--- src/rtl/huffman_tree_builder.sv ---
// huffman_tree_builder: turns a stream of per-symbol code lengths into the
// flattened binary tree table read by huffman_decoder. Canonical codes follow
// the deflate construction. Each node's child pair sits at {node, bit}. A value
// below NUMCODES is a leaf symbol. A value of NUMCODES or more points to child
// node (value - NUMCODES). All ones marks an empty entry.
// Optional feature: define HUFF_BUILD_CHECK_EN to flag over-subscribed codes
// on oerr and suppress the colliding write.
module huffman_tree_builder #(
    parameter int unsigned NUMCODES = 288,
    parameter int unsigned OUTWIDTH = 10,
    localparam int unsigned AW = $clog2(2 * NUMCODES)
) (
    input  logic                clk,
    input  logic                rstn,
    input  logic                istart,
    input  logic                ien,
    input  logic [3:0]          ilen,
    input  logic                ilast,
    output logic                obusy,
    output logic                odone,
    output logic                oerr,
    output logic                wen,
    output logic [AW-1:0]       waddr,
    output logic [OUTWIDTH-1:0] wdata,
    output logic [AW-1:0]       raddr,
    input  logic [OUTWIDTH-1:0] rdata
);

    localparam int unsigned CW = $clog2(NUMCODES + 1);
    localparam int unsigned NW = AW - 1;

    typedef enum logic [2:0] {
        S_IDLE, S_LOAD, S_NEXT, S_CLEAR, S_SCAN, S_READ, S_CHECK, S_DONE
    } state_t;

    state_t              state_q, state_d;
    logic [CW-1:0]       n_q, n_d;
    logic [CW-1:0]       s_q, s_d;
    logic [AW-1:0]       k_q, k_d;
    logic [15:0]         code_q, code_d;
    logic [15:0]         c_q, c_d;
    logic [3:0]          len_q, len_d;
    logic [3:0]          i_q, i_d;
    logic [NW-1:0]       node_q, node_d;
    logic [NW-1:0]       filled_q, filled_d;
    logic                obusy_q, obusy_d;
    logic                odone_q, odone_d;
    logic                oerr_q, oerr_d;
    logic                wen_q, wen_d;
    logic [AW-1:0]       waddr_q, waddr_d;
    logic [OUTWIDTH-1:0] wdata_q, wdata_d;

    logic [3:0]          lens_q [NUMCODES];
    logic [CW-1:0]       bl_count_q [16];
    logic [15:0]         next_code_q [16];

    logic                bl_clr, load_we, nc_we, nc_inc;
    logic                do_leaf, do_new, do_follow, adv;

    logic [3:0]          b_idx;
    logic [CW-1:0]       bc_prev;
    logic [3:0]          bit_idx;
    logic                cur_bit;
    logic [AW-1:0]       cur_addr;
    logic [3:0]          s_len;
    logic                last_sym;
    logic                rd_empty, rd_ptr, at_last;
    logic [NW-1:0]       new_node;

    assign b_idx    = k_q[3:0];
    assign bc_prev  = (b_idx == 4'd1) ? '0 : bl_count_q[4'(b_idx - 4'd1)];
    assign bit_idx  = 4'(len_q - 4'd1 - i_q);
    assign cur_bit  = c_q[bit_idx];
    assign cur_addr = {node_q, cur_bit};
    assign s_len    = lens_q[s_q];
    assign last_sym = ((s_q + CW'(1)) == n_q);
    assign rd_empty = (rdata == '1);
    assign rd_ptr   = (rdata >= OUTWIDTH'(NUMCODES));
    assign at_last  = (i_q == 4'(len_q - 4'd1));
    assign new_node = filled_q + NW'(1);

    // Read address comes straight from the walk registers while in READ
    assign raddr = (state_q == S_READ) ? cur_addr : '0;

    assign obusy = obusy_q;
    assign odone = odone_q;
    assign oerr  = oerr_q;
    assign wen   = wen_q;
    assign waddr = waddr_q;
    assign wdata = wdata_q;

    // State register
    always_ff @(posedge clk or negedge rstn) begin
        if (!rstn) state_q <= S_IDLE;
        else       state_q <= state_d;
    end

    // Next-state, datapath and output decode
    always_comb begin
        state_d   = state_q;
        n_d       = n_q;
        s_d       = s_q;
        k_d       = k_q;
        code_d    = code_q;
        c_d       = c_q;
        len_d     = len_q;
        i_d       = i_q;
        node_d    = node_q;
        filled_d  = filled_q;
        obusy_d   = obusy_q;
        odone_d   = 1'b0;
        oerr_d    = oerr_q;
        wen_d     = 1'b0;
        waddr_d   = '0;
        wdata_d   = '0;
        bl_clr    = 1'b0;
        load_we   = 1'b0;
        nc_we     = 1'b0;
        nc_inc    = 1'b0;
        do_leaf   = 1'b0;
        do_new    = 1'b0;
        do_follow = 1'b0;
        adv       = 1'b0;

        case (state_q)
            S_IDLE: ;
            S_LOAD: begin
                if (ien) begin
                    if (n_q < CW'(NUMCODES)) begin
                        load_we = 1'b1;
                        n_d     = n_q + CW'(1);
                    end
                    if (ilast) begin
                        state_d = S_NEXT;
                        k_d     = AW'(1);
                        code_d  = '0;
                    end
                end
            end
            S_NEXT: begin
                code_d = (code_q + 16'(bc_prev)) << 1;
                nc_we  = 1'b1;
                if (k_q == AW'(15)) begin
                    state_d = S_CLEAR;
                    k_d     = '0;
                end else begin
                    k_d = k_q + AW'(1);
                end
            end
            S_CLEAR: begin
                wen_d    = 1'b1;
                waddr_d  = k_q;
                wdata_d  = '1;
                filled_d = '0;
                s_d      = '0;
                if (k_q == AW'(2 * NUMCODES - 1)) begin
                    state_d = (n_q == '0) ? S_DONE : S_SCAN;
                end else begin
                    k_d = k_q + AW'(1);
                end
            end
            S_SCAN: begin
                if (s_len == 4'd0) begin
                    adv = 1'b1;
                end else begin
                    len_d   = s_len;
                    c_d     = next_code_q[s_len];
                    nc_inc  = 1'b1;
                    node_d  = '0;
                    i_d     = '0;
                    state_d = S_READ;
                end
            end
            S_READ: state_d = S_CHECK;
            S_CHECK: begin
`ifdef HUFF_BUILD_CHECK_EN
                if (rd_empty && at_last)       do_leaf   = 1'b1;
                else if (rd_empty)             do_new    = 1'b1;
                else if (rd_ptr && !at_last)   do_follow = 1'b1;
                else begin
                    oerr_d = 1'b1;
                    adv    = 1'b1;
                end
`else
                if (at_last)                   do_leaf   = 1'b1;
                else if (rd_ptr && !rd_empty)  do_follow = 1'b1;
                else                           do_new    = 1'b1;
`endif
                if (do_leaf) begin
                    wen_d   = 1'b1;
                    waddr_d = cur_addr;
                    wdata_d = OUTWIDTH'(s_q);
                    adv     = 1'b1;
                end
                if (do_new) begin
                    wen_d    = 1'b1;
                    waddr_d  = cur_addr;
                    wdata_d  = OUTWIDTH'(new_node) + OUTWIDTH'(NUMCODES);
                    filled_d = new_node;
                    node_d   = new_node;
                    i_d      = i_q + 4'd1;
                    state_d  = S_READ;
                end
                if (do_follow) begin
                    node_d  = NW'(rdata - OUTWIDTH'(NUMCODES));
                    i_d     = i_q + 4'd1;
                    state_d = S_READ;
                end
            end
            S_DONE: begin
                odone_d = 1'b1;
                obusy_d = 1'b0;
                state_d = S_IDLE;
            end
            default: state_d = S_IDLE;
        endcase

        // Step to the next symbol or finish
        if (adv) begin
            if (last_sym) begin
                state_d = S_DONE;
            end else begin
                s_d     = s_q + CW'(1);
                state_d = S_SCAN;
            end
        end

        // A new stream aborts whatever is in flight, with no write this cycle
        if (istart) begin
            state_d = S_LOAD;
            n_d     = '0;
            code_d  = '0;
            oerr_d  = 1'b0;
            obusy_d = 1'b1;
            odone_d = 1'b0;
            wen_d   = 1'b0;
            waddr_d = '0;
            wdata_d = '0;
            bl_clr  = 1'b1;
            load_we = 1'b0;
            nc_we   = 1'b0;
            nc_inc  = 1'b0;
        end
    end

    // Datapath and output registers
    always_ff @(posedge clk or negedge rstn) begin
        if (!rstn) begin
            n_q      <= '0;
            s_q      <= '0;
            k_q      <= '0;
            code_q   <= '0;
            c_q      <= '0;
            len_q    <= '0;
            i_q      <= '0;
            node_q   <= '0;
            filled_q <= '0;
            obusy_q  <= 1'b0;
            odone_q  <= 1'b0;
            oerr_q   <= 1'b0;
            wen_q    <= 1'b0;
            waddr_q  <= '0;
            wdata_q  <= '0;
        end else begin
            n_q      <= n_d;
            s_q      <= s_d;
            k_q      <= k_d;
            code_q   <= code_d;
            c_q      <= c_d;
            len_q    <= len_d;
            i_q      <= i_d;
            node_q   <= node_d;
            filled_q <= filled_d;
            obusy_q  <= obusy_d;
            odone_q  <= odone_d;
            oerr_q   <= oerr_d;
            wen_q    <= wen_d;
            waddr_q  <= waddr_d;
            wdata_q  <= wdata_d;
        end
    end

    // Length store, length histogram and per-length next code
    always_ff @(posedge clk or negedge rstn) begin
        if (!rstn) begin
            for (int j = 0; j < int'(NUMCODES); j++) lens_q[j] <= '0;
            for (int j = 0; j < 16; j++) begin
                bl_count_q[j]  <= '0;
                next_code_q[j] <= '0;
            end
        end else begin
            if (bl_clr) begin
                for (int j = 0; j < 16; j++) bl_count_q[j] <= '0;
            end
            if (load_we) begin
                lens_q[n_q]      <= ilen;
                bl_count_q[ilen] <= bl_count_q[ilen] + CW'(1);
            end
            if (nc_we)  next_code_q[b_idx] <= code_d;
            if (nc_inc) next_code_q[s_len] <= next_code_q[s_len] + 16'd1;
        end
    end

endmodule

--- config.mk ---
export PLATFORM = ihp-sg13g2
export DESIGN_NAME = huffman_tree_builder
export DESIGN_NICKNAME = d
export VERILOG_FILES = /design/src/rtl/huffman_tree_builder.sv
export SDC_FILE = /design/constraint.sdc
export NUM_CORES = 2
export LEC_CHECK = 0
export BUFFER_PORTS_ARGS = -buffer_cell sg13g2_buf_2
export CORE_MARGIN = 25
export CORE_UTILIZATION = 60
export CTS_CLUSTER_SIZE = 4
export DETAILED_ROUTE_END_ITERATION = 8
export GPL_ROUTABILITY_DRIVEN = 0
export PLACE_DENSITY = 0.8
export SKIP_CTS_REPAIR_TIMING = 1
export SYNTH_ARGS = -nofsm -noshare
export SYNTH_HDL_FRONTEND = slang
export SYNTH_SLANG_ARGS = --single-unit
--- constraint.sdc ---
create_clock -name clk -period 3.35 [get_ports clk]
set_input_delay 0.5025 -clock clk [delete_from_list [all_inputs] [get_ports clk]]
set_output_delay 0.5025 -clock clk [all_outputs]
set_load 0.01 [all_outputs]
==> results.json <==
{
  "vias_per_cell": 8.24,
  "dr.first_iter.drc_count": 6312,
  "cts_buffers": 497,
  "post-dp-hpwl_um": 248000,
  "grt_use_total": 0.150,
  "clock-skew-final_ps": 22.3,
  "pre_cts_ws_ps": -560,
  "cp_cell_sequence": "buf_8 -> buf_16 -> buf_16 -> mux4_1 -> mux4_1 -> nand2_1 -> nand4_1 -> buf_4 -> nand4_1 -> buf_8 -> and3_2 -> buf_8 -> buf_1 -> a21oi_1 -> a221oi_1 -> or4_1 -> nand4_1 -> buf_2 -> nor4_2 -> buf_2 -> nand2_2 -> xor2_1 -> buf_4 -> o21ai_1",
  "metal2Wirelength_um": 178000,
  "status": "finished with violations",
  "timing.fmax_mhz": 261,
  "vdd_drop_max_v": 0.0160,
  "route.final.wire_length_um": 373000,
  "critical-path-slowest-cell": "sg13g2_mux4_1",
  "fp.dieH_um": 554,
  "synthesis.instances": 6587,
  "maximum_number_of_pins_on_one_net_before_global_route_repair": 17,
  "clk_transition_reported_paths_ps": 20,
  "i_o_pin_count": 53,
  "clkSinkCount": 1663,
  "die_area_um2": 307000,
  "final.period_utilization": 1.14,
  "worst_skew_pair_latency_ps": 460,
  "max_cap_viol_count": 0,
  "violations_in_the_final_reports": "fanout limit, setup timing",
  "fanout_violations": 1,
  "taps": 0,
  "buffer_ports.inserted": 51,
  "root_buffer": "sg13g2_buf_16",
  "utilization": 0.722,
  "synth_seq_area_share": 0.534,
  "required_ps": 3670,
  "worst_path_largest_cell_delay_ps": 260,
  "arrival_time_of_the_worst_setup_path_ps": 4160,
  "core_area_um2": 253000,
  "routedWlPerCell_um": 47.8,
  "fin_setup_tns_ps": -65660,
  "mappedNetlistArea_um2": 153000,
  "postSynthAreaPerCell_um2": 23.2,
  "max_slew.worst_pin.slew_ps": 916,
  "setup_viol": 229,
  "post-route-worst-setup-slack_ps": -482,
  "critPathBufInv": 10,
  "row_count": 133,
  "post_layout_power_mw": 64.5,
  "critical-path-top-delay-family": "buffers and inverters",
  "timing.hold.worst.class": "register to register",
  "number_of_detailed_routing_iterations_run_before_antenna_repair": 5,
  "yosys_most_used_dff": "sg13g2_dfrbpq_1",
  "finish.cell_count_without_fillers": 7802,
  "critical_path_class": "register to register",
  "yosys.cell_types.count": 43,
  "metal3_length_um": 157000,
  "grt_pass1_wl_um": 535000,
  "numPlacedInstances": 7227,
  "maxSlewViolCount": 0,
  "die-width_um": 554,
  "drive_above_1_share": 0.129,
  "ys_seq_elements": 1663,
  "detailroute.via_count": 64300,
  "report.final.hold_viol_count": 0,
  "power.static_leakage_nw": 6290,
  "placed_area_um2": 158000,
  "antenna_cells": 0,
  "length_of_routed_metal4_wiring_um": 35600,
  "syn_nets": 6606,
  "startpoint_type": "register",
  "hold-worst-slack_ps": 293,
  "worst_case_headroom_to_the_max_slew_limit": 0.635,
  "final_period_minus_worst_setup_slack_ps": 3830,
  "post-route-cell-area_um2": 183000,
  "count_of_antenna_violating_nets_left_after_detailed_routing": 0,
  "clock_tree_from_tritoncts": "built",
  "area_growth_syn_to_layout_pct": 19.8,
  "nets": 7790,
  "drc": 0,
  "global_route.overflow_total": 0,
  "first_global_vias": 63400,
  "clock_tree.htree_level_count": 6,
  "rsz0062_at_grt": "yes",
  "initial_utilization": 0.603,
  "worst_setup_path_end_kind": "register",
  "max_clock_buf_depth": 4,
  "warnings_synthesis": 1,
  "power_dens_cells_nw_per_um2": 353,
  "grt_antenna_before_repair": 0,
  "timing.critical_path.fanout_max": 8
}
-- state kept, by name (all words and copies together), names as in the netlist, 10 cells and up --
signal       count
waddr           10
code_q          15
k_q             10
bl_count_q     144
lens_q        1152
c_q             16
wdata           10
next_code_q    256
-- where the power goes --
part           total (mW)  internal, mW  switching [mW]
registers            27.4          27.3           0.150
clock network        31.3          22.8            8.48
logic                5.76          2.64            3.12
total                64.5          52.8            11.8
-- cell usage in the layout (no fill, tap or decap), drive strengths merged, types with 13 or more instances in the layout --
master     n
inv       67
o21ai    399
and2      61
xor2      29
mux2    1288
dfrbpq  1663
and4      22
or2       28
buf     1977
nand3     70
a21oi    155
a221oi    78
nor2b     76
nor3      90
nor2     439
nor4      18
a21o      33
xnor2     53
mux4     451
nand4     27
nand2b    66
and3      13
a22oi    220
nand2    456
-- worst min-delay path, delay by kind of cell, from the launching register on --
family | cells | cell delay, ps
compound gates | 1 | 40
flops | 1 | 180
simple gates | 1 | 40
-- layout make-up --
cell class | count | area (um^2)
clock buffers | 529 | 24000
repair buffers | 1448 | 14800
tie cells | 1 | 7.26
clock inverters | 1 | 5.44
inverters | 66 | 367
flip-flops and latches | 1663 | 81500
multi-input cells | 4094 | 62300
fillers | 8672 | 70300
-- synth_stat cells, types with 65 or more instances --
| cell | n | area share |
|---|---|---|
| sg13g2_a22oi_1 | 220 | 0.016 |
| sg13g2_o21ai_1 | 399 | 0.024 |
| sg13g2_buf_8 | 86 | 0.013 |
| sg13g2_nand2b_1 | 65 | 0.0039 |
| sg13g2_nand2_1 | 453 | 0.022 |
| sg13g2_a221oi_1 | 78 | 0.0074 |
| sg13g2_nand3_1 | 70 | 0.0042 |
| sg13g2_nor2b_1 | 75 | 0.0045 |
| sg13g2_mux2_1 | 1287 | 0.15 |
| sg13g2_buf_1 | 481 | 0.023 |
| sg13g2_nor2_1 | 437 | 0.021 |
| sg13g2_nor3_1 | 89 | 0.0053 |
| sg13g2_a21oi_1 | 153 | 0.0091 |
| sg13g2_buf_2 | 105 | 0.0062 |
| sg13g2_dfrbpq_1 | 1663 | 0.53 |
| sg13g2_mux4_1 | 451 | 0.11 |
-- routing by layer --
metal   track usage  part of all wire  up-vias
Metal5      0.00168            0.0055        -
Metal4       0.0221             0.095      195
Metal3        0.228              0.42     4104
Metal2        0.361              0.48    31800
Metal1            -                 -    28100
-- logic make-up after synthesis --
family,share of synthesized area
simple gates,0.0747
flops,0.534
compound gates,0.0588
buf+inv,0.0589
xor+xnor,0.00780
mux,0.266
other cells,0.0000476
-- worst paths after layout --
check                                 start                to  slack [ps]  cells after the start
hold / removal             next_code_q[250]  next_code_q[250]         290                      2
setup / recovery                     s_q[0]  next_code_q[174]        -480                     24
min in group asynchronous              rstn       lens_q[648]         600                      2
max in group asynchronous              rstn       lens_q[688]        1770                      7
hold reg to reg            next_code_q[250]  next_code_q[250]         290                      2
setup reg to reg                     s_q[0]  next_code_q[174]        -480                     24
(Power assumes the default switching activity.)
